This run uses the IHP SG13G2 PDK with a modified .lib file. The gates' delay, capacitance and power values were changed, so the results differ from those of the original IHP SG13G2. The other PDK files (.lef, .gds, wire RC) are unchanged.

==> config.mk <==
export PLATFORM = ihp-sg13g2
export DESIGN_NAME = alu_op_driver
export DESIGN_NICKNAME = d
export VERILOG_FILES = /design/src/rtl/alu_pkg.sv /design/src/rtl/alu_settle_cnt.sv /design/src/rtl/alu_op_driver.sv
export SDC_FILE = /design/constraint.sdc
export NUM_CORES = 1
export LEC_CHECK = 0
export BUFFER_PORTS_ARGS = -buffer_cell sg13g2_buf_4
export CAP_MARGIN = 15
export CORE_MARGIN = 30
export CORE_UTILIZATION = 35
export DETAILED_ROUTE_END_ITERATION = 12
export LIB_FILES = /design/modified/sg13g2_stdcell_typ_1p20V_25C.lib
export PLACE_DENSITY = 0.72
export SYNTH_ARGS = -nofsm -noshare
export SYNTH_HDL_FRONTEND = slang
export SYNTH_HIERARCHICAL = 1
export SYNTH_SLANG_ARGS = --single-unit
==> constraint.sdc <==
create_clock -name clk -period 0.82 [get_ports clk]
set_clock_uncertainty 0.05 [all_clocks]
set_input_delay 0.041 -clock clk [delete_from_list [all_inputs] [get_ports clk]]
set_output_delay 0.041 -clock clk [all_outputs]
set_load 0.05 [all_outputs]
==> src/rtl/alu_pkg.sv <==
// Shared definitions for the ALU operand driver: MIPS ALU control codes,
// driver FSM state type and the op-legality check.
package alu_pkg;

  localparam logic [3:0] OP_AND = 4'b0000;
  localparam logic [3:0] OP_OR  = 4'b0001;
  localparam logic [3:0] OP_ADD = 4'b0010;
  localparam logic [3:0] OP_SUB = 4'b0110;
  localparam logic [3:0] OP_SLT = 4'b0111;
  localparam logic [3:0] OP_NOR = 4'b1100;

  typedef enum logic [1:0] {
    ST_IDLE   = 2'd0,
    ST_SETTLE = 2'd1,
    ST_RESP   = 2'd2
  } drvState_t;

  function automatic logic opLegal(input logic [3:0] op);
    case (op)
      OP_AND, OP_OR, OP_ADD, OP_SUB, OP_SLT, OP_NOR: opLegal = 1'b1;
      default:                                       opLegal = 1'b0;
    endcase
  endfunction

endpackage

==> src/rtl/alu_settle_cnt.sv <==
// Settle down-counter: loaded when an op is launched, counts down while the
// ALU settles, flags done on the last settle cycle.
module alu_settle_cnt #(
  parameter int CNT_W = 4
) (
  input  logic             clk,
  input  logic             rst,
  input  logic             load,
  input  logic [CNT_W-1:0] loadVal,
  input  logic             dec,
  output logic             done
);

  logic [CNT_W-1:0] count;

  always_ff @(posedge clk) begin
    if (rst) begin
      count <= '0;
    end else if (load) begin
      count <= loadVal;
    end else if (dec && (count != '0)) begin
      count <= count - CNT_W'(1);
    end
  end

  assign done = (count == CNT_W'(1));

endmodule

==> src/rtl/alu_op_driver.sv <==
// Request/response wrapper that drives a combinational ALU and captures its
// result after a settle delay. Optional macro ALU_DRV_BYPASS_EN: back-to-back accept in RESP.
module alu_op_driver
  import alu_pkg::*;
#(
  parameter int SETTLE_CYCLES = 1,
  parameter int WIDTH         = 32
) (
  input  logic             clk,
  input  logic             rst,
  input  logic             req_valid,
  output logic             req_ready,
  input  logic [3:0]       req_op,
  input  logic [WIDTH-1:0] req_a,
  input  logic [WIDTH-1:0] req_b,
  output logic [WIDTH-1:0] alu_a,
  output logic [WIDTH-1:0] alu_b,
  output logic [3:0]       alu_op,
  input  logic [WIDTH-1:0] alu_r,
  output logic             rsp_valid,
  input  logic             rsp_ready,
  output logic [WIDTH-1:0] rsp_r,
  output logic             rsp_zero,
  output logic             rsp_err
);

  localparam logic [3:0] SETTLE_LD = 4'(SETTLE_CYCLES);

  drvState_t state;
  logic      reqFire;
  logic      reqLegal;
  logic      cntDone;

  always_comb begin
    req_ready = 1'b0;
    case (state)
      ST_IDLE: req_ready = 1'b1;
`ifdef ALU_DRV_BYPASS_EN
      // A new op may launch on the same edge the current response is taken.
      ST_RESP: req_ready = rsp_ready;
`else
      ST_RESP: req_ready = 1'b0;
`endif
      default: req_ready = 1'b0;
    endcase
  end

  assign reqFire  = req_valid && req_ready;
  assign reqLegal = opLegal(req_op);

  alu_settle_cnt #(
    .CNT_W(4)
  ) uSettleCnt (
    .clk     (clk),
    .rst     (rst),
    .load    (reqFire && reqLegal),
    .loadVal (SETTLE_LD),
    .dec     (state == ST_SETTLE),
    .done    (cntDone)
  );

  always_ff @(posedge clk) begin
    if (rst) begin
      state     <= ST_IDLE;
      rsp_valid <= 1'b0;
      rsp_r     <= '0;
      rsp_zero  <= 1'b0;
      rsp_err   <= 1'b0;
      alu_a     <= '0;
      alu_b     <= '0;
      alu_op    <= OP_AND;
    end else begin
      case (state)
        ST_SETTLE: begin
          if (cntDone) begin
            rsp_r     <= alu_r;
            rsp_zero  <= (alu_r == '0);
            rsp_err   <= 1'b0;
            rsp_valid <= 1'b1;
            state     <= ST_RESP;
          end
        end
        ST_RESP: begin
          if (rsp_ready) begin
            rsp_valid <= 1'b0;
            state     <= ST_IDLE;
          end
        end
        default: ;
      endcase

      // An accepted request overrides the response hand-off above; illegal ops
      // leave the ALU ports untouched and answer immediately with an error.
      if (reqFire) begin
        if (reqLegal) begin
          alu_a     <= req_a;
          alu_b     <= req_b;
          alu_op    <= req_op;
          rsp_valid <= 1'b0;
          state     <= ST_SETTLE;
        end else begin
          rsp_r     <= '0;
          rsp_zero  <= 1'b0;
          rsp_err   <= 1'b1;
          rsp_valid <= 1'b1;
          state     <= ST_RESP;
        end
      end
    end
  end

endmodule

==> ihp-sg13g2_excerpts/config.mk <==
# Some lines of ihp-sg13g2/config.mk
# The design's config.mk overrides what is set with ?=.
export DONT_USE_CELLS += \
sg13g2_lgcp_1 \
sg13g2_sighold \
sg13g2_slgcp_1 \
sg13g2_dfrbp_2
export MIN_ROUTING_LAYER    ?= Metal2
export MAX_ROUTING_LAYER    ?= Metal5
==> ihp-sg13g2_excerpts/tech.lef <==
# Some lines of ihp-sg13g2/lef/sg13g2_tech.lef
LAYER Metal2
  TYPE ROUTING ;
  DIRECTION VERTICAL ;
  PITCH 0.48 ;
  WIDTH 0.20 ;
END Metal2
LAYER Metal3
  TYPE ROUTING ;
  DIRECTION HORIZONTAL ;
  PITCH 0.42 ;
  WIDTH 0.20 ;
END Metal3
LAYER Metal4
  TYPE ROUTING ;
  DIRECTION VERTICAL ;
  PITCH 0.48 ;
  WIDTH 0.20 ;
END Metal4
LAYER Metal5
  TYPE ROUTING ;
  DIRECTION HORIZONTAL ;
  PITCH 0.42 ;
  WIDTH 0.20 ;
END Metal5
# Some lines of ihp-sg13g2/lef/sg13g2_stdcell.lef
SITE CoreSite
  CLASS CORE ;
  SIZE 0.48 BY 3.78 ;
END CoreSite
==> ihp-sg13g2_excerpts/setRC.tcl <==
# Some lines of ihp-sg13g2/setRC.tcl
# kohm/um and pF/um, for estimates until the routed wires are extracted.
set_layer_rc -layer Metal2 -resistance 2.53519E-03 -capacitance 1.69121E-04
set_layer_rc -layer Metal3 -resistance 1.54329E-03 -capacitance 1.82832E-04
set_layer_rc -layer Metal4 -resistance 6.31424E-04 -capacitance 1.66454E-04
set_layer_rc -layer Metal5 -resistance 6.84051E-04 -capacitance 8.57431E-05
set_wire_rc -signal -resistance 2.07259E-03 -capacitance 1.73072E-04
set_wire_rc -clock -resistance 2.48603E-03 -capacitance 1.44812E-04
==> ihp-sg13g2_excerpts/modified/cells.lib <==
/* modified .lib: these are not the original PDK's values */
/* An excerpt, not the whole library; the values are the modified ones that the flow read. Cells:
   for some kinds of gate, the type with the most instances after synthesis of run 1. Some cells of
   the worst setup path after synthesis of run 1 are included. Delay tables are given for some arcs
   of that path, cut to the rows and columns near its slews and loads. Where several tables fit an
   arc's edges, the slowest sets its delay; tables that set no delay on this path are left out.
   Further tables are examples, with their first few index points only. Everything else is left out.
   */
/* /design/modified/sg13g2_stdcell_typ_1p20V_25C.lib (modified) */
library (sg13g2_stdcell_typ_1p20V_25C) {
  delay_model : table_lookup;
  capacitive_load_unit (1,pf);
  leakage_power_unit : "1pW";
  time_unit : "1ns";
  voltage_unit : "1V";
  nom_voltage : 1.2;
  power_lut_template (POWER_7x7ds1) {
    variable_1 : input_transition_time;
    variable_2 : total_output_net_capacitance;
  }
  lu_table_template (TIMING_DELAY_7x7ds1) {
    variable_1 : input_net_transition;
    variable_2 : total_output_net_capacitance;
  }
  power_lut_template (passive_POWER_7x1ds1) {
    variable_1 : input_transition_time;
  }
  cell (sg13g2_a21oi_1) {
    area : 9.072;
    cell_leakage_power : 257.573;
    pin (Y) {
      direction : "output";
      function : "!((A1*A2)+B1)";
      timing () {
        related_pin : "B1";
        timing_sense : negative_unate;
        timing_type : combinational;
        when : "(A1 * !A2)";
        cell_fall (TIMING_DELAY_7x7ds1) {
          index_1 ("0.0186, 0.0966");
          index_2 ("0.001, 0.0234, 0.039");
          values ( \
            "0.0198124, 0.0661743, 0.0970812", \
            "0.0392032, 0.107265, 0.140871" \
          );
        }
      }
    }
    pin (A1) {
      direction : "input";
      capacitance : 0.00253169;
    }
    pin (A2) {
      direction : "input";
      capacitance : 0.00256157;
    }
    pin (B1) {
      direction : "input";
      capacitance : 0.00241776;
    }
  }
  cell (sg13g2_and2_1) {
    area : 9.072;
    cell_leakage_power : 298.614;
    pin (X) {
      direction : "output";
      function : "(A*B)";
      timing () {
        related_pin : "B";
        timing_sense : positive_unate;
        timing_type : combinational;
        cell_rise (TIMING_DELAY_7x7ds1) {
          index_1 ("0.3294, 0.6408");
          index_2 ("0.001, 0.0234, 0.039");
          values ( \
            "0.11035, 0.163165, 0.194575", \
            "0.140324, 0.19871, 0.229784" \
          );
        }
      }
    }
    pin (A) {
      direction : "input";
      capacitance : 0.00241543;
    }
    pin (B) {
      direction : "input";
      capacitance : 0.00240931;
    }
  }
  cell (sg13g2_buf_1) {
    area : 7.2576;
    cell_leakage_power : 219.531;
    pin (X) {
      direction : "output";
      function : "A";
    }
    pin (A) {
      direction : "input";
      capacitance : 0.00205968;
    }
  }
  cell (sg13g2_buf_8) {
    area : 23.5872;
    pin (X) {
      direction : "output";
      function : "A";
      timing () {
        related_pin : "A";
        timing_sense : positive_unate;
        timing_type : combinational;
        cell_rise (TIMING_DELAY_7x7ds1) {
          index_1 ("0.0186, 0.0966");
          index_2 ("0.001, 0.1872, 0.312");
          values ( \
            "0.0385506, 0.0888106, 0.119079", \
            "0.0646382, 0.11571, 0.145875" \
          );
        }
      }
    }
    pin (A) {
      direction : "input";
      capacitance : 0.00779486;
    }
  }
  cell (sg13g2_dfrbpq_1) {
    area : 48.9888;
    cell_leakage_power : 811.72;
    pin (Q) {
      direction : "output";
      function : "IQ";
      timing () {
        related_pin : "CLK";
        timing_sense : non_unate;
        timing_type : rising_edge;
        cell_fall (TIMING_DELAY_7x7ds1) {
          index_1 ("0.0186, 0.0966, 0.174");
          index_2 ("0.0234, 0.039, 0.0648, 0.108");
          values ( \
            "0.131744, 0.153551, 0.189541, 0.249765", \
            "0.155517, 0.17741, 0.213382, 0.273511", \
            "0.171427, 0.193296, 0.229256, 0.289384" \
          );
        }
      }
    }
    pin (CLK) {
      direction : "input";
      capacitance : 0.00207726;
      internal_power () {
        rise_power (passive_POWER_7x1ds1) {
          index_1 ("0.0186, 0.0966, 0.174");
          values ( \
            "0.0133666, 0.0128992, 0.0129311" \
          );
        }
      }
    }
    pin (D) {
      direction : "input";
      capacitance : 0.00106471;
    }
    pin (RESET_B) {
      direction : "input";
      capacitance : 0.00381499;
    }
    ff (IQ,IQN) {
      clear : "RESET_B'";
      clocked_on : "CLK";
      next_state : "D";
    }
  }
  cell (sg13g2_inv_1) {
    area : 5.4432;
    cell_leakage_power : 76.8639;
    pin (Y) {
      direction : "output";
      function : "!(A)";
    }
    pin (A) {
      direction : "input";
      capacitance : 0.0028101;
    }
  }
  cell (sg13g2_inv_4) {
    area : 10.8864;
    pin (Y) {
      direction : "output";
      function : "!(A)";
      timing () {
        related_pin : "A";
        timing_sense : negative_unate;
        timing_type : combinational;
        cell_rise (TIMING_DELAY_7x7ds1) {
          index_1 ("0.0186, 0.0966, 0.174");
          index_2 ("0.001, 0.0936, 0.156");
          values ( \
            "0.0090234, 0.0455812, 0.0690206", \
            "0.0167756, 0.068485, 0.0928314", \
            "0.0205043, 0.0865836, 0.113856" \
          );
        }
      }
    }
    pin (A) {
      direction : "input";
      capacitance : 0.0109967;
    }
  }
  cell (sg13g2_mux2_1) {
    area : 18.144;
    cell_leakage_power : 342.411;
    pin (X) {
      direction : "output";
      function : "(!S*A0)+(S*A1)";
      timing () {
        related_pin : "A0";
        timing_sense : positive_unate;
        timing_type : combinational;
        cell_rise (TIMING_DELAY_7x7ds1) {
          index_1 ("0.0186, 0.0966, 0.174");
          index_2 ("0.001, 0.0234");
          values ( \
            "0.0388812, 0.0736365", \
            "0.056359, 0.091278", \
            "0.0682525, 0.103611" \
          );
        }
      }
      internal_power () {
        related_pin : "S";
        rise_power (POWER_7x7ds1) {
          index_1 ("0.0186, 0.0966");
          index_2 ("0.001, 0.0234, 0.039");
          values ( \
            "0.0118906, 0.0123892, 0.0124252", \
            "0.0117709, 0.0122442, 0.0123207" \
          );
        }
      }
    }
    pin (A0) {
      direction : "input";
      capacitance : 0.00214102;
    }
    pin (A1) {
      direction : "input";
      capacitance : 0.00222115;
    }
    pin (S) {
      direction : "input";
      capacitance : 0.00388874;
    }
  }
  cell (sg13g2_nand2b_1) {
    area : 9.072;
    cell_leakage_power : 205.789;
    pin (Y) {
      direction : "output";
      function : "!(!A_N*B)";
      timing () {
        related_pin : "A_N";
        timing_sense : positive_unate;
        timing_type : combinational;
        cell_rise (TIMING_DELAY_7x7ds1) {
          index_1 ("0.0186, 0.0966");
          index_2 ("0.001, 0.0234");
          values ( \
            "0.04636, 0.104631", \
            "0.0760426, 0.134822" \
          );
        }
      }
    }
    pin (A_N) {
      direction : "input";
      capacitance : 0.00208523;
    }
    pin (B) {
      direction : "input";
      capacitance : 0.00281359;
    }
  }
  cell (sg13g2_nor2b_1) {
    area : 9.072;
    cell_leakage_power : 156.31;
    pin (Y) {
      direction : "output";
      function : "!(A+!B_N)";
      internal_power () {
        related_pin : "B_N";
        rise_power (POWER_7x7ds1) {
          index_1 ("0.0186, 0.0966");
          index_2 ("0.001, 0.0234");
          values ( \
            "0.00432218, 0.00448787", \
            "0.00422349, 0.00443557" \
          );
        }
      }
    }
    pin (A) {
      direction : "input";
      capacitance : 0.00213414;
    }
    pin (B_N) {
      direction : "input";
      capacitance : 0.00165413;
    }
  }
  cell (sg13g2_nor4_2) {
    area : 21.7728;
    pin (Y) {
      direction : "output";
      function : "!(A+B+C+D)";
      timing () {
        related_pin : "B";
        timing_sense : negative_unate;
        timing_type : combinational;
        cell_rise (TIMING_DELAY_7x7ds1) {
          index_1 ("0.0186, 0.0966, 0.174");
          index_2 ("0.001, 0.0468");
          values ( \
            "0.0904417, 0.324028", \
            "0.112006, 0.346722", \
            "0.126041, 0.364771" \
          );
        }
      }
    }
    pin (A) {
      direction : "input";
      capacitance : 0.00420398;
    }
    pin (B) {
      direction : "input";
      capacitance : 0.00417353;
    }
    pin (C) {
      direction : "input";
      capacitance : 0.0041406;
    }
    pin (D) {
      direction : "input";
      capacitance : 0.0040398;
    }
  }
  cell (sg13g2_o21ai_1) {
    area : 9.072;
    cell_leakage_power : 172.23;
    pin (Y) {
      direction : "output";
      function : "!((A1+A2)*B1)";
      timing () {
        related_pin : "B1";
        timing_sense : negative_unate;
        timing_type : combinational;
        when : "(!A1 * A2)";
        cell_fall (TIMING_DELAY_7x7ds1) {
          index_1 ("0.0186, 0.0966");
          index_2 ("0.001, 0.0234");
          values ( \
            "0.0192355, 0.0790152", \
            "0.0323308, 0.10389" \
          );
        }
      }
    }
    pin (A1) {
      direction : "input";
      capacitance : 0.00293325;
    }
    pin (A2) {
      direction : "input";
      capacitance : 0.00290632;
    }
    pin (B1) {
      direction : "input";
      capacitance : 0.00279238;
    }
  }
  cell (sg13g2_or2_1) {
    area : 9.072;
    cell_leakage_power : 243.577;
    pin (X) {
      direction : "output";
      function : "(A+B)";
      timing () {
        related_pin : "B";
        timing_sense : positive_unate;
        timing_type : combinational;
        cell_rise (TIMING_DELAY_7x7ds1) {
          index_1 ("0.0186, 0.0966");
          index_2 ("0.001, 0.0234");
          values ( \
            "0.0480154, 0.108391", \
            "0.0794554, 0.140472" \
          );
        }
      }
    }
    pin (A) {
      direction : "input";
      capacitance : 0.00246875;
    }
    pin (B) {
      direction : "input";
      capacitance : 0.00229712;
    }
  }
  cell (sg13g2_tiehi) {
    area : 7.2576;
    cell_leakage_power : 84.1958;
    pin (L_HI) {
      direction : "output";
      function : "1";
    }
  }
  cell (sg13g2_xnor2_1) {
    area : 14.5152;
    cell_leakage_power : 255.145;
    pin (Y) {
      direction : "output";
      function : "!(A^B)";
      timing () {
        related_pin : "A";
        timing_sense : non_unate;
        timing_type : combinational;
        cell_rise (TIMING_DELAY_7x7ds1) {
          index_1 ("0.0186, 0.0966, 0.174");
          index_2 ("0.001, 0.0234");
          values ( \
            "0.0353575, 0.12117", \
            "0.0532596, 0.142079", \
            "0.0643807, 0.160139" \
          );
        }
      }
    }
    pin (A) {
      direction : "input";
      capacitance : 0.00567801;
    }
    pin (B) {
      direction : "input";
      capacitance : 0.00513919;
    }
  }
}
The following results are with the modified .lib, not the original.
After elaboration in Yosys (flattened, before gate mapping)
Cells that the tools add are included.
W data, S select, Z words.
{"block": "totals", "register_bits": 109, "latch_bits": 0, "mem_bits_rw": 0, "romBits": 0, "input_bits": 104, "out_inout_bits": 104, "word_cells": 60, "mem_count": 0}
{"block": "classes", "add_sub_neg": 1, "n_mul": 0, "div_mod_pow": 0, "magnitude_cmp": 0, "n_eq_ne": 10, "shift": 0, "n_mux": 26, "n_bitwise": 0, "n_reduce_logical": 13}
{"cell": "$mux W32", "n": 4}
{"cell": "$logic_not A32 Y1", "n": 1}
{"cell": "$mux W1", "n": 16}
{"cell": "$eq A4 B1 Y1 const B", "n": 2}
{"cell": "$eq A4 B3 Y1 const B", "n": 2}
{"cell": "$mux W2", "n": 4}
{"cell": "$ne A3 B3 Y1 const B", "n": 2}
{"cell": "$reduce_or A6 Y1", "n": 1}
{"cell": "$eq A4 B2 Y1 const B", "n": 1}
{"cell": "$eq A4 B4 Y1 const B", "n": 1}
{"cell": "$logic_not A4 Y1", "n": 1}
{"cell": "$pmux W2 S2", "n": 1}
{"cell": "$reduce_bool A4 Y1", "n": 1}
{"cell": "$sub A4 B1 Y4 const B", "n": 1}
{"cell": "$logic_and A1 B1 Y1", "n": 3}
{"cell": "$reduce_and A3 Y1", "n": 1}
{"cell": "$reduce_bool A3 Y1", "n": 1}
{"cell": "$eq A2 B1 Y1 const B", "n": 1}
{"cell": "$eq A2 B2 Y1 const B", "n": 1}
{"cell": "$logic_not A2 Y1", "n": 1}
{"cell": "$pmux W1 S2", "n": 1}
{"cell": "$reduce_and A2 Y1", "n": 1}
{"cell": "$reduce_bool A2 Y1", "n": 1}
{"cell": "$reduce_or A2 Y1", "n": 1}

Longest topological paths before layout
Gate-level depths: netlist of run 1.
{"block": "depth", "word_depth": 5, "depth_mapped": 8}

Hierarchy
Netlist of run 1, hierarchy kept.
{"module": "alu_op_driver", "n_inst": 1, "cells_each": 483, "area_per_inst_um2": 9531.0}
{"module": "alu_settle_cnt", "n_inst": 1, "cells_each": 31, "area_per_inst_um2": 457.2}

Least setup slack after synthesis of run 1
OpenSTA, ideal clock, no wires.
{"block": "synth_path", "path_kind": "reg-to-reg", "startpoint": "reg state[1]", "endpoint": "reg uSettleCnt.count[2]", "setup_ns": 0.082, "t_arrival_ns": 0.999, "required_ns": 0.688, "path_slack_ns": -0.310, "path_stages_with_launch": 9, "synth_period_minus_slack_ns": 1.130, "cell_sequence": "dfrbpq_1 nor2_1 and2_1 o21ai_1 inv_4 buf_8 or2_1 a21oi_1 nor4_2"}
{"block": "synth_between", "elab_chain_len": 5, "word_cells_on_any_way": 7, "classes_between": "eq/ne (1); mux (1); reduce/logical (5)"}
{"element": "start: declaration", "line": "alu_op_driver.sv:29", "rtl": "drvState_t state;"}
{"element": "start signal: assignment", "line": "alu_op_driver.sv:64", "rtl": "state <= ST_IDLE;"}
{"element": "start signal: assignment", "line": "alu_op_driver.sv:80", "rtl": "state <= ST_RESP;"}
{"element": "start signal: assignment", "line": "alu_op_driver.sv:86", "rtl": "state <= ST_IDLE;"}
{"element": "$logic_not A2 Y1", "line": "alu_op_driver.sv:36", "rtl": "case (state)"}
{"element": "$mux W1", "line": "alu_op_driver.sv:36"}
{"element": "named net req_ready", "line": "alu_op_driver.sv:12", "rtl": "output logic req_ready,"}
{"element": "$logic_and A1 B1 Y1", "line": "alu_op_driver.sv:48", "rtl": "assign reqFire = req_valid && req_ready;"}
{"element": "$logic_and A1 B1 Y1", "line": "alu_op_driver.sv:56", "rtl": ".load (reqFire && reqLegal),"}
{"element": "$reduce_or A2 Y1 (no source line)"}
{"element": "end signal: assignment", "line": "alu_settle_cnt.sv:20", "rtl": "count <= loadVal;"}
{"element": "end signal: assignment", "line": "alu_settle_cnt.sv:22", "rtl": "count <= count - CNT_W'(1);"}
{"element": "end: declaration", "line": "alu_settle_cnt.sv:14", "rtl": "logic [CNT_W-1:0] count;"}
The timed path passes the listed nets, and every way through them passes these cells.
A chain may end at the register's enable or synchronous reset.

Worst setup path after layout of run 1
{"block": "layout_path", "startpoint": "reg uSettleCnt.count[1]", "endpoint": "reg rsp_r[5]"}
{"block": "layout_between", "elab_chain_len": 5}
{"element": "$eq A4 B1 Y1 *", "line": "alu_settle_cnt.sv:26", "rtl": "assign done = (count == CNT_W'(1));"}
{"element": "named net cntDone", "line": "alu_op_driver.sv:32", "rtl": "logic cntDone;"}
{"element": "$mux W32 *", "line": "alu_op_driver.sv:75", "rtl": "if (cntDone) begin"}
{"element": "$mux W32 *", "line": "alu_op_driver.sv:73", "rtl": "case (state)"}
{"element": "$mux W32", "line": "alu_op_driver.sv:95", "rtl": "if (reqLegal) begin"}
{"element": "$mux W32 *", "line": "alu_op_driver.sv:94", "rtl": "if (reqFire) begin"}
{"element": "end signal: assignment", "line": "alu_op_driver.sv:76", "rtl": "rsp_r <= alu_r;"}
{"element": "end: declaration", "line": "alu_op_driver.sv:22", "rtl": "output logic [WIDTH-1:0] rsp_r,"}
The timed path passes the listed nets; every way through them passes the cells marked *.

Cells and area after synthesis of run 1, for the excerpt's cell types
{"cell_type": "nor2b_1", "n": 136, "total_area_um2": 1233.8}
{"cell_type": "dfrbpq_1", "n": 108, "total_area_um2": 5290.8}
{"cell_type": "mux2_1", "n": 67, "total_area_um2": 1215.6}
{"cell_type": "a21oi_1", "n": 37, "total_area_um2": 335.7}
{"cell_type": "and2_1", "n": 35, "total_area_um2": 317.5}
{"cell_type": "buf_1", "n": 21, "total_area_um2": 152.4}
{"cell_type": "buf_8", "n": 10, "total_area_um2": 235.9}
{"cell_type": "o21ai_1", "n": 7, "total_area_um2": 63.5}
{"cell_type": "nand2b_1", "n": 5, "total_area_um2": 45.4}
{"cell_type": "inv_1", "n": 5, "total_area_um2": 27.2}
{"cell_type": "or2_1", "n": 4, "total_area_um2": 36.3}
{"cell_type": "tiehi", "n": 2, "total_area_um2": 14.5}
{"cell_type": "nor4_2", "n": 1, "total_area_um2": 21.8}
{"cell_type": "xnor2_1", "n": 1, "total_area_um2": 14.5}
{"cell_type": "inv_4", "n": 1, "total_area_um2": 10.9}
{"cell_type": "other types (16)", "n": 74, "total_area_um2": 972.5}
{"cell_type": "all cells", "n": 514, "total_area_um2": 9988.3}

Slew, load and delay along the worst setup path after synthesis of run 1
OpenSTA, ideal clock, no wires.
{"block": "synth_path_start", "path_kind": "reg-to-reg", "launch_clk_at_ns": 0.0000}
{"cell_type": "dfrbpq_1", "arc": "CLK -> Q", "edges": "rise -> fall", "input_transition_ns": 0.0000, "load_cap_pF": 0.0619, "cell_delay_ns": 0.1798, "t_out_ns": 0.1798}
{"cell_type": "nor2_1", "arc": "A -> Y", "edges": "fall -> rise", "input_transition_ns": 0.1218, "load_cap_pF": 0.0553, "cell_delay_ns": 0.3379, "t_out_ns": 0.5177}
{"cell_type": "and2_1", "arc": "B -> X", "edges": "rise -> rise", "input_transition_ns": 0.3946, "load_cap_pF": 0.0116, "cell_delay_ns": 0.1421, "t_out_ns": 0.6598}
{"cell_type": "o21ai_1", "arc": "B1 -> Y", "edges": "rise -> fall", "input_transition_ns": 0.0483, "load_cap_pF": 0.0134, "cell_delay_ns": 0.0597, "t_out_ns": 0.7194}
{"cell_type": "inv_4", "arc": "A -> Y", "edges": "fall -> rise", "input_transition_ns": 0.0620, "load_cap_pF": 0.0555, "cell_delay_ns": 0.0398, "t_out_ns": 0.7592}
{"cell_type": "buf_8", "arc": "A -> X", "edges": "rise -> rise", "input_transition_ns": 0.0374, "load_cap_pF": 0.0550, "cell_delay_ns": 0.0595, "t_out_ns": 0.8187}
{"cell_type": "or2_1", "arc": "B -> X", "edges": "rise -> rise", "input_transition_ns": 0.0284, "load_cap_pF": 0.0025, "cell_delay_ns": 0.0560, "t_out_ns": 0.8747}
{"cell_type": "a21oi_1", "arc": "B1 -> Y", "edges": "rise -> fall", "input_transition_ns": 0.0202, "load_cap_pF": 0.0042, "cell_delay_ns": 0.0269, "t_out_ns": 0.9015}
{"cell_type": "nor4_2", "arc": "B -> Y", "edges": "fall -> rise", "input_transition_ns": 0.0423, "load_cap_pF": 0.0011, "cell_delay_ns": 0.0973, "t_out_ns": 0.9988}
{"block": "synth_capture", "t_arrival_ns": 0.9988, "required_ns": 0.6884, "path_slack_ns": -0.3104}

The following results are with the modified .lib, not the original.
==> metrics.cfg, run 1 <==
[clock_network]
cts_buffers = 17
clock-sinks = 108
root_buffer = buf_8
cts_tree = done
clk_path_buf_depth = 2
path_clk_slew_ps = 20
cts.htree.levels = 4
clock_latency_ps = 190

[synthesis]
syn_inst = 514
ys_seq_area_frac = 0.5297
synth_area_um2 = 9988
ys.flop_type = dfrbpq_1
yosys.area.top_type = dfrbpq_1
synth.distinct_cells = 31
yosys_warnings = 4
synth.area.top_cells = dfrbpq_1, nor2b_1, mux2_1, nor3_2, a21oi_1
synth_seq_cells = 108
syn_avg_cell_area_um2 = 19.43
yosysTopAreaCellShare = 0.5297

[route]
drc = 0
metal2_length_um = 14680
wire_per_inst_um = 27.30
routed_wl_um = 27330
antenna_left = 0
drt_first_iter_violations = 208
wl_metal3_um = 12520
dr.pass1.iters = 4
via_per_inst = 4.899
vias = 4904
wl_metal4_um = 130

[power_and_ir_drop]
p_leak_nw = 1350
power_density_nw_per_um2 = 994.7
vdd_ir_drop_max_mv = 14.88

[global_route]
grt_pass1_vias = 5377
grt_use_total = 0.06898
antenna_found_initial = 0
grt_pass1_wl_um = 39560
grt_max_degree = 17
overflow = 0

[timing]
timing.hold.ws_ps = 7.229
relSlewSlack = 0.9389
min_period_ps = 781.8
fin_crit_sh = 0.9534
drv_slew = 0
fin_ws_ps = 38.25
worst_slew_pin_slew_ps = 153.2
hold_viol = 0
fmax_mhz = 1279
setup_viol = 0
drv_fanout = 1

[floorplan]
start_util = 0.3564
row_count = 44
fp.dieH_um = 228.9
taps = 0
top_level_ports = 208
dieWidth_um = 228.9
die_area_um2 = 52410
core_area_um2 = 28020

[critical_path]
crit_family = simple AND/OR/NAND/NOR gates
worst_setup_path_start_kind = flip-flop
cpMaxStageDelayCell = dfrbpq_1
worstPathArrival_ps = 850
crit_cells = 8
crit_path_cell_trace = nor3_2, and2_1, nand3b_1, buf_4, buf_2, and2_1, a21oi_1, nor3_2
end_kind = flip-flop
ff2ff_path_depth = 8
worstPathMaxFanout = 5
path_class = flip-flop to flip-flop
cp_num_buf_inv = 2
critPathRequiredTime_ps = 890
cpPeakStageDelay_ps = 110

[worst_hold_path]
min_path_cells = 3
min_path_type = input port to flip-flop

[placed_design]
dp_hpwl_um = 20670
place_ws_ps = 11.84
portBuffers = 207
gp_congestion = 0.5726

[flow_run]
max_cap_violations = 0

[final_layout]
areaGrowthSynthToFinish_pct = 67.01
diodes = 0
drive_above_1_share = 0.3037
num-nets-final = 1103

[run_status]
outcome = complete, but fails checks
violations = max-fanout violations

[worst reg2reg max path, stage delays in order (launching register included)]
cell,delay [ps]
dfrbpq_1,110
nor3_2,80
and2_1,80
nand3b_1,90
buf_4,70
buf_2,60
and2_1,60
a21oi_1,80
nor3_2,40
[area by class of cell]
cell class                      count  area (um2)
Fill cell                        1421       11340
Timing Repair Buffer              395        5489
Sequential cell                   108        5294
Multi-Input combinational cell    359        4269
Tie cell                          112       812.9
Clock buffer                       21       778.4
Inverter                            6       38.10
[metrics by stage]
step | instance area, um2 | total power [mW] | utilization | setup TNS [ps] | instances
2_1_floorplan | 10810 | 10.25 | - | -155.1 | 623
3_3_place_gp | 14070 | 11.06 | 0.5022 | 0 | 873
3_5_place_dp | 14090 | 11.07 | 0.5027 | 0 | 875
4_1_cts | 16560 | 16.66 | 0.5911 | 0 | 1000
5_1_grt | 16680 | 17.04 | 0.5953 | -26.78 | 1001
6_report | 16680 | 16.59 | 0.5953 | 0 | 1001
[cells by family (layout without fill, tap and decap cells)]
kind of cell	count (synthesis)	count (layout)	synth area share
other	3	112	0.002180
multiplexers	67	67	0.1217
XOR/XNOR	1	1	0.001453
flip-flops	108	108	0.5297
AO/OA/AOI/OAI	48	48	0.04559
AND/OR/NAND/NOR	243	243	0.2481
buffers and inverters	44	422	0.05123
[placed cells by master (no fill, tap or decap), types with 5 or more instances in the layout]
| master | instances |
|---|---|
| o21ai_1 | 7 |
| dfrbpq_1 | 106 |
| inv_1 | 5 |
| nor3_2 | 32 |
| nand2_1 | 5 |
| tiehi | 109 |
| nand2b_1 | 5 |
| a21oi_1 | 32 |
| nor2b_1 | 136 |
| buf_2 | 13 |
| buf_4 | 218 |
| buf_8 | 6 |
| a21oi_2 | 6 |
| mux2_1 | 67 |
| buf_16 | 16 |
| and2_1 | 34 |
| buf_1 | 60 |
| dlygate4sd3_1 | 103 |
| nor4_2 | 7 |
[final timing paths]
path | endpoint | slack, ps | startpoint
hold / removal | rsp_r[21] | 7 | rst
hold reg to reg | alu_op[3] | 130 | alu_op[3]
setup / recovery | rsp_r[5] | 40 | uSettleCnt/count[1]
setup reg to reg | rsp_r[5] | 40 | uSettleCnt/count[1]
[state kept, by name (all words and copies together) (netlist names)]
signal and flops:
rsp_r 32, rsp_zero 1, uSettleCnt/count 4, rsp_err 1, alu_op 4, alu_a 32
state 2, alu_b 32
[synth_stat cells (2+ instances only)]
cell      instances
a21oi_1          37
a221oi_1          2
and2_1           35
buf_1            21
buf_2             3
buf_4             4
buf_8            10
dfrbpq_1        108
inv_1             5
mux2_1           67
nand2_1           5
nand2b_1          5
nand3_1           2
nand3b_1          4
nand4_1           4
nor2b_1         136
nor3_1            4
nor3_2           31
nor4_1            9
o21ai_1           7
or2_1             4
tiehi             2
[layer usage]
metal / vias to the layer above / GRT usage / share of wire
Metal3: 32 / 0.1142 / 0.46
Metal4: 0 / 0.0001684 / 0.0048
Metal5: - / 0 / 0
Metal2: 2201 / 0.1669 / 0.54
Metal1: 2671 / - / -
[power breakdown]
group	switching, mW	internal [mW]
logic	0.890	1.47
clock network	1.34	3.80
registers	0.0744	9.01
total	2.30	14.3
[repair_timing]
action / in CTS / in global routing
gates resized for setup: 0 / 18
endpoints found under the hold margin: 101 / 0
setup buffers: 0 / 2
hold buffers: 104 / 0
pin swaps: 1 / 6
setup endpoints to repair: 1 / 37
Power figures use the tool's default switching activity.
==> run 2: changes to the inputs <==
--- a/config.mk
+++ b/config.mk
@@ -5,13 +5,15 @@
 export SDC_FILE = /design/constraint.sdc
 export NUM_CORES = 1
 export LEC_CHECK = 0
+export ABC_AREA = 1
 export BUFFER_PORTS_ARGS = -buffer_cell sg13g2_buf_4
 export CAP_MARGIN = 15
+export CORE_ASPECT_RATIO = 0.5
 export CORE_MARGIN = 30
 export CORE_UTILIZATION = 35
 export DETAILED_ROUTE_END_ITERATION = 12
 export LIB_FILES = /design/modified/sg13g2_stdcell_typ_1p20V_25C.lib
-export PLACE_DENSITY = 0.72
+export PLACE_DENSITY = 0.73
 export SYNTH_ARGS = -nofsm -noshare
 export SYNTH_HDL_FRONTEND = slang
 export SYNTH_HIERARCHICAL = 1
The following results are with the modified .lib, not the original.
==> run 2 against run 1 <==
  * The run still ends with max-fanout violations unresolved
  * Synthesized cell count grew 5.4%
  * Via count grew 0.63%
  * Fmax shrank 0.35%
  * Worst setup slack lost 2.7 ps
  * Critical path depth grew 1
  * Cell count is the same
  * Final area shrank 6.5%
  * Utilization grew 0.93 points
  * Largest power group unchanged
==> metrics.cfg, run 2 <==
[power_and_ir_drop]
power_density_nw_per_um2 = 1087  ; +9.3%
vdd_ir_drop_max_mv = 40.24  ; +170%
pwr-share-clk = 0.301  ; -0.009
seq_power_share = 0.549  ; about the same
power_frac_comb = 0.151  ; +0.008
p_int_mw = 14.36  ; +0.47%
sw_frac_of_total = 0.1532  ; +0.01444
p_leak_nw = 1230  ; -8.9%
p_sw_mw = 2.598  ; +13%

[placed_design]
dp.cells = 877  ; +0.23%
place_ws_ps = 32.03  ; +20.20 ps
placed_area_um2 = 13070  ; -7.2%
gp_congestion = 0.5139  ; -10%
portBuffers = 207  ; unchanged
dp_hpwl_um = 20520  ; -0.72%

[timing]
relSlewSlack = 0.9522  ; +0.01333
fin_crit_sh = 0.9567  ; +0.003339
fmax_mhz = 1275  ; -0.35%
fin_ws_ps = 35.51  ; -2.738 ps
setup_viol = 0  ; unchanged
drv_slew = 0  ; unchanged
hold_viol = 0  ; unchanged
worst_slew_pin_slew_ps = 119.8  ; -33.43 ps
min_period_ps = 784.5  ; +2.738 ps
drv_fanout = 1  ; unchanged

[final_layout]
design_area_um2 = 15600  ; -6.5%
reg.largest.list = alu_a: 32 flops, alu_b: 32 flops, rsp_r: 32 flops
drive_above_1_share = 0.3467  ; +0.04296
stdcell_count = 1001  ; unchanged
layout_common_cells = buf_4, tiehi, dfrbpq_1
diodes = 0  ; unchanged
num-nets-final = 1103  ; unchanged
final_util = 0.6046  ; +0.009329
layout_commonest_cell = buf_4
areaGrowthSynthToFinish_pct = 71.41

[clock_network]
clock_latency_ps = 180  ; about the same
clk_path_buf_depth = 2  ; unchanged
cts_tree = done
cts.htree.levels = 4  ; unchanged
cts_buffers = 17  ; unchanged
root_buffer = buf_8
path_clk_slew_ps = 20  ; about the same
clock-sinks = 108  ; unchanged

[route]
metal2_length_um = 17300  ; +18%
vias = 4935  ; +0.63%
drt_first_iter_violations = 244  ; +17%
via_per_inst = 4.930  ; +0.63%
wl_metal3_um = 7905  ; -37%
drc = 0  ; unchanged
wire_per_inst_um = 26.12  ; -4.3%
dr.pass1.iters = 4  ; unchanged
wl_metal4_um = 941  ; +620%
routed_wl_um = 26150  ; -4.3%
antenna_left = 0  ; unchanged

[floorplan]
row_count = 30  ; -32%
dieWidth_um = 288.0  ; +26%
start_util = 0.3527  ; -0.003707
core_area_um2 = 25800  ; -7.9%
taps = 0  ; unchanged
top_level_ports = 208  ; unchanged
die_area_um2 = 50130  ; -4.4%
fp.dieH_um = 174.0  ; -24%

[synthesis]
yosys.area.top_type = dfrbpq_1
synth.area.top_cells = dfrbpq_1, nor2_1, o21ai_1, nand2_1, a21oi_1
syn_avg_cell_area_um2 = 16.79  ; -14%
ys.flop_type = dfrbpq_1
ys_seq_area_frac = 0.5813  ; +0.05164
synth.distinct_cells = 26  ; -16%
synth_common_cells = nor2_1, dfrbpq_1, nand2_1, o21ai_1, a21oi_1
synth_seq_cells = 108  ; unchanged
yosys_warnings = 4  ; unchanged
syn_inst = 542  ; +5.4%
yosysMostFrequentCell = nor2_1
synth_area_um2 = 9101  ; -8.9%
yosysTopAreaCellShare = 0.5813  ; +0.05164

[worst_hold_path]
holdCritStartpoint = req_valid
min_path_cells = 5  ; +2
min_path_type = input port to flip-flop
min_to = rsp_err

[global_route]
grtUsagemetal4 = 0.002039  ; +0.001871
antenna_found_initial = 0  ; unchanged
grt_max_degree = 17  ; unchanged
grt_pass1_vias = 5097  ; -5.2%
top_usage_layer = Metal2
grt_use_total = 0.06808  ; -0.0008953
grt_use_metal3 = 0.07758  ; -0.03666
grt_pass1_wl_um = 38790  ; -1.9%
use_metal2 = 0.2081  ; +0.04126
overflow = 0  ; unchanged

[critical_path]
worstPathArrival_ps = 840  ; about the same
worst_setup_path_start_kind = flip-flop
r2r_setup_slack_ps = 40  ; about the same
worstPathMaxFanout = 7  ; +2
reg2reg_to = uSettleCnt/count[2]
rr_startpoint = state[1]
end_kind = flip-flop
critPathRequiredTime_ps = 880  ; about the same
path_class = flip-flop to flip-flop
ff2ff_path_depth = 9  ; +1

[flow_run]
max_cap_violations = 0  ; unchanged

[run_status]
outcome = complete, but fails checks
violations = max-fanout violations

==> run 2: changes by cell type after synthesis, moves of 30 or more <==
| cell | change |
|---|---|
| and2_1 | -32 |
| o21ai_1 | +69 |
| mux2_1 | -65 |
| nor2b_1 | -131 |
| nand2_1 | +71 |
| nor2_1 | +145 |
| nor3_2 | -30 |
==> run 2: per-layer routing <==
metal | vias to the layer above | share of wire
Metal1 | 2616 | -
Metal2 | 2198 | 0.66
Metal3 | 121 | 0.30
Metal4 | 0 | 0.036
Metal5 | - | 0
==> run 2: critical path: stages (launching register included) <==
cell and delay (ps):
dfrbpq_2 130, nor2_2 70, nand2_2 60, nor3_2 100, buf_8 70, buf_2 70
inv_8 20, o21ai_1 40, mux2_1 90, nor2b_2 30
==> run 2: area by class of cell <==
type                            count  area [um2]
Fill cell                        1282       10200
Sequential cell                   108        5293
Timing Repair Buffer              361        5227
Multi-Input combinational cell    379        3353
Tie cell                          112       812.9
Clock buffer                       21       778.4
Inverter                           20       136.1
==> run 2: logic make-up after synthesis <==
group	count (synthesis)	synth area share
compound gates	113	0.1138
xor+xnor	3	0.004785
simple gates	261	0.2219
flops	108	0.5813
other cells	3	0.002392
mux	2	0.003987
buf+inv	52	0.07177
==> run 2: metrics by stage <==
step | power (mW) | TNS [ps] | hold slack, ps
floorplan | 10.53 | -885.7 | 25.88
global placement | 11.43 | 0 | 98.63
detailed placement | 11.47 | 0 | 99.37
CTS | 17.06 | 0 | 1.025
global route | 17.44 | -40.21 | 11.22
finish | 16.96 | 0 | 14.80
==> run 2: worst max-delay path by stage <==
stage,start,to,slack [ps],cells past startpoint
final,state[1],uSettleCnt/count[2],40,9
after global routing,state[1],alu_a[13],-9,8
after detailed placement,uSettleCnt/count[2],rsp_zero,30,10
after CTS,req_op[3],alu_a[18],20,10
after global placement,req_op[2],rsp_r[28],40,10
after floorplan,state[1],uSettleCnt/count[2],-70,9
==> run 2: power groups by stage <==
stage | Clock (mW) | Combinational (mW) | Sequential, mW
CTS | 5.24 | 2.52 | 9.30
detailed placement | 0 | 2.13 | 9.35
global route | 5.40 | 2.71 | 9.32
finish | 5.10 | 2.55 | 9.30
floorplan | 0 | 0.721 | 9.80
global placement | 0 | 2.10 | 9.33
==> run 2: repair_timing <==
action	CTS	global route
endpoints found under the hold margin	108	0
setup buffers	0	1
hold buffers	102	0
endpoints found under the setup margin	0	79
gates resized for setup	0	18
==> run 3: changes to the inputs <==
--- a/config.mk
+++ b/config.mk
@@ -10,11 +10,10 @@
 export CAP_MARGIN = 15
 export CORE_ASPECT_RATIO = 0.5
 export CORE_MARGIN = 30
-export CORE_UTILIZATION = 35
+export CORE_UTILIZATION = 29
 export DETAILED_ROUTE_END_ITERATION = 12
 export LIB_FILES = /design/modified/sg13g2_stdcell_typ_1p20V_25C.lib
-export PLACE_DENSITY = 0.73
+export PLACE_DENSITY = 0.65
 export SYNTH_ARGS = -nofsm -noshare
 export SYNTH_HDL_FRONTEND = slang
-export SYNTH_HIERARCHICAL = 1
 export SYNTH_SLANG_ARGS = --single-unit
The following results are with the modified .lib, not the original.
==> run 3 against run 2 <==
  * The flow still finishes with violations (max-fanout violations)
  * Flip-flop and latch count unchanged
  * Synthesized area is 2.1% lower
  * Combinational power grew 4%
  * Die area increased by 13%
  * Routed wire length fell by 1.2%
  * Critical endpoint is now alu_a[19]
==> metrics.cfg, run 3 <==
[run_status]
outcome = complete, but fails checks
violations = max-fanout violations

[synthesis]
synth.distinct_cells = 22  ; -15%
ys.flop_type = dfrbpq_1
yosys_warnings = 1  ; -3
yosysMostFrequentCell = nor2_1
syn_avg_cell_area_um2 = 16.71  ; -0.46%
synth.area.top_cells = dfrbpq_1, nor2_1, o21ai_1, nand2_1, a21oi_1
synth_seq_cells = 108  ; unchanged
yosys.area.top_type = dfrbpq_1
synth_area_um2 = 8909  ; -2.1%
yosysTopAreaCellShare = 0.5939  ; +0.01255
synth_common_cells = nor2_1, dfrbpq_1, o21ai_1, nand2_1, a21oi_1
syn_inst = 533  ; -1.7%
ys_seq_area_frac = 0.5939  ; +0.01255

[final_layout]
layout_common_cells = buf_4, nor2_1, tiehi
design_area_um2 = 15310  ; -1.8%
drive_above_1_share = 0.2689  ; -0.07773
layout_commonest_cell = buf_4
diodes = 0  ; unchanged
final_util = 0.5121  ; -0.09257
num-nets-final = 1095  ; -0.73%
areaGrowthSynthToFinish_pct = 71.87
reg.largest.list = alu_a: 32 flops, alu_b: 32 flops, rsp_r: 32 flops
stdcell_count = 1004  ; +0.30%

[critical_path]
cpPeakStageDelay_ps = 240  ; +110 ps
end_kind = flip-flop
worstPathMaxFanout = 8  ; +1
critPathRequiredTime_ps = 880  ; about the same
worst_setup_path_start_kind = input port
crit_path_cell_trace = dlygate4sd3_1, buf_4, nor2b_1, nor2_2, nand2_2, buf_8, buf_4, buf_2, o21ai_1, nor2_1
crit_top_cell = buf_4
worstPathArrival_ps = 830  ; about the same
cpMaxStageDelayCell = dlygate4sd3_1
path_class = input port to flip-flop
r2r_setup_slack_ps = 90  ; +50 ps

[power_and_ir_drop]
p_total_mw = 17.34  ; +2.3%
seq_power_share = 0.537  ; -0.012
p_leak_nw = 1617  ; +31%
power_frac_comb = 0.153  ; +0.002
vdd_ir_drop_max_mv = 16.37  ; -59%
sw_frac_of_total = 0.1573  ; +0.004082
power_density_nw_per_um2 = 1132  ; +4.2%
p_int_mw = 14.61  ; +1.8%
pwr-share-clk = 0.310  ; +0.009
p_sw_mw = 2.727  ; +5.0%

[timing]
worst_slew_pin_slew_ps = 134.5  ; +14.70 ps
fmax_mhz = 1296  ; +1.6%
relSlewSlack = 0.9464  ; -0.005864
fin_ws_ps = 48.12  ; +12.61 ps
hold_viol = 0  ; unchanged
rsz0062_at_grt = true
drv_fanout = 1  ; unchanged
setup_viol = 0  ; unchanged
fin_crit_sh = 0.9413  ; -0.01538
min_period_ps = 771.9  ; -12.61 ps
drv_slew = 0  ; unchanged

[route]
wire_per_inst_um = 25.72  ; -1.5%
drt_first_iter_violations = 245  ; +0.41%
routed_wl_um = 25830  ; -1.2%
antenna_left = 0  ; unchanged
dr.pass1.iters = 4  ; unchanged
via_per_inst = 4.767  ; -3.3%
drc = 0  ; unchanged
vias = 4786  ; -3.0%

[clock_network]
clk_path_buf_depth = 2  ; unchanged
clock_latency_ps = 180  ; about the same
cts_buffers = 17  ; unchanged
root_buffer = buf_8
cts_tree = done
clock-sinks = 108  ; unchanged
cts.htree.levels = 4  ; unchanged
path_clk_slew_ps = 20  ; about the same

[global_route]
antenna_found_initial = 0  ; unchanged
grt_pass1_vias = 5030  ; -1.3%
grt_use_total = 0.05976  ; -0.008321
grt_max_degree = 17  ; unchanged
overflow = 0  ; unchanged
grt_pass1_wl_um = 37680  ; -2.9%

[placed_design]
portBuffers = 207  ; unchanged
place_ws_ps = 30.78  ; -1.255 ps
dp.cells = 870  ; -0.80%
placed_area_um2 = 12790  ; -2.2%
gp_congestion = 0.5253  ; +2.2%
dp_hpwl_um = 20440  ; -0.42%

[floorplan]
die_area_um2 = 56630  ; +13%
top_level_ports = 208  ; unchanged
row_count = 32  ; +6.7%
taps = 0  ; unchanged
core_area_um2 = 29900  ; +16%
dieWidth_um = 307.9  ; +6.9%
start_util = 0.2979  ; -0.05481
fp.dieH_um = 183.9  ; +5.7%

[flow_run]
max_cap_violations = 0  ; unchanged

[worst_hold_path]
min_path_type = input port to flip-flop

==> run 3: cell count changes after synthesis, sizes merged, moves of 2 or more <==
cell    before  now
nand3        1    5
and2         3    1
nor3         5    3
nor2       169  179
mux2         2    0
nor2b        6    4
nand2       77   60
inv         20   23
nand2b       0    3
==> run 3: per-layer routing <==
metal	vias up	track usage	routed length [um]
Metal1	2610	-	-
Metal2	2119	0.1805	17250
Metal3	57	0.07004	8155
Metal4	0	0.0008358	417
Metal5	-	0	0
==> run 3: logic make-up (layout without fill, tap and decap cells) <==
kind of cell    count (synthesis)  count (layout)  share of synthesized area
simple gates                  255             255                     0.2167
xor+xnor                        3               3                   0.004888
flops                         108             108                     0.5939
buf+inv                        55             419                    0.07067
compound gates                111             111                     0.1130
other cells                     1             108                  0.0008147
==> run 3: worst max-delay path, delay by kind of cell <==
family	cells	cell delay, ps
and+or+nand+nor	4	230
AOI/OAI and AO/OA	1	40
buffers and inverters	5	510
==> run 3: worst paths after layout <==
path	startpoint	to	cells after the start
worst max-delay path	req_op[0]	alu_a[19]	10
worst min-delay path	req_valid	rsp_valid	4
worst max register to register	uSettleCnt.count[0]	rsp_r[25]	8
worst min register to register	uSettleCnt.count[3]	uSettleCnt.count[3]	2
==> run 3: metrics by stage <==
| step | hold slack, ps | TNS [ps] |
|---|---|---|
| detailed placement | 90.94 | 0 |
| finish | 18.49 | 0 |
| global placement | 91.37 | 0 |
| floorplan | 27.74 | 0 |
| CTS | 3.111 | 0 |
| global route | 33.74 | -5.298 |
==> run 3: repair_timing <==
item / in CTS / in global routing
setup endpoints to repair: 0 / 12
setup buffers: 0 / 1
resized for setup: 0 / 3
hold endpoints to repair: 104 / 0
hold buffers: 101 / 0
==> run 3: power groups by stage <==
stage,clock network [mW],logic (mW),registers [mW]
2_1_floorplan,0,0.678,9.87
3_3_place_gp,0,2.24,9.36
3_5_place_dp,0,2.25,9.37
4_1_cts,5.49,2.65,9.32
5_1_grt,5.69,2.82,9.34
6_report,5.37,2.65,9.32
==> run 3: layout make-up <==
class	count	area, um2
fillers	1653	14590
repair buffers	364	5247
multi-input cells	369	2988
inverters	23	141.5
clock buffers	32	858.2
flip-flops and latches	108	5293
tie cells	108	783.8
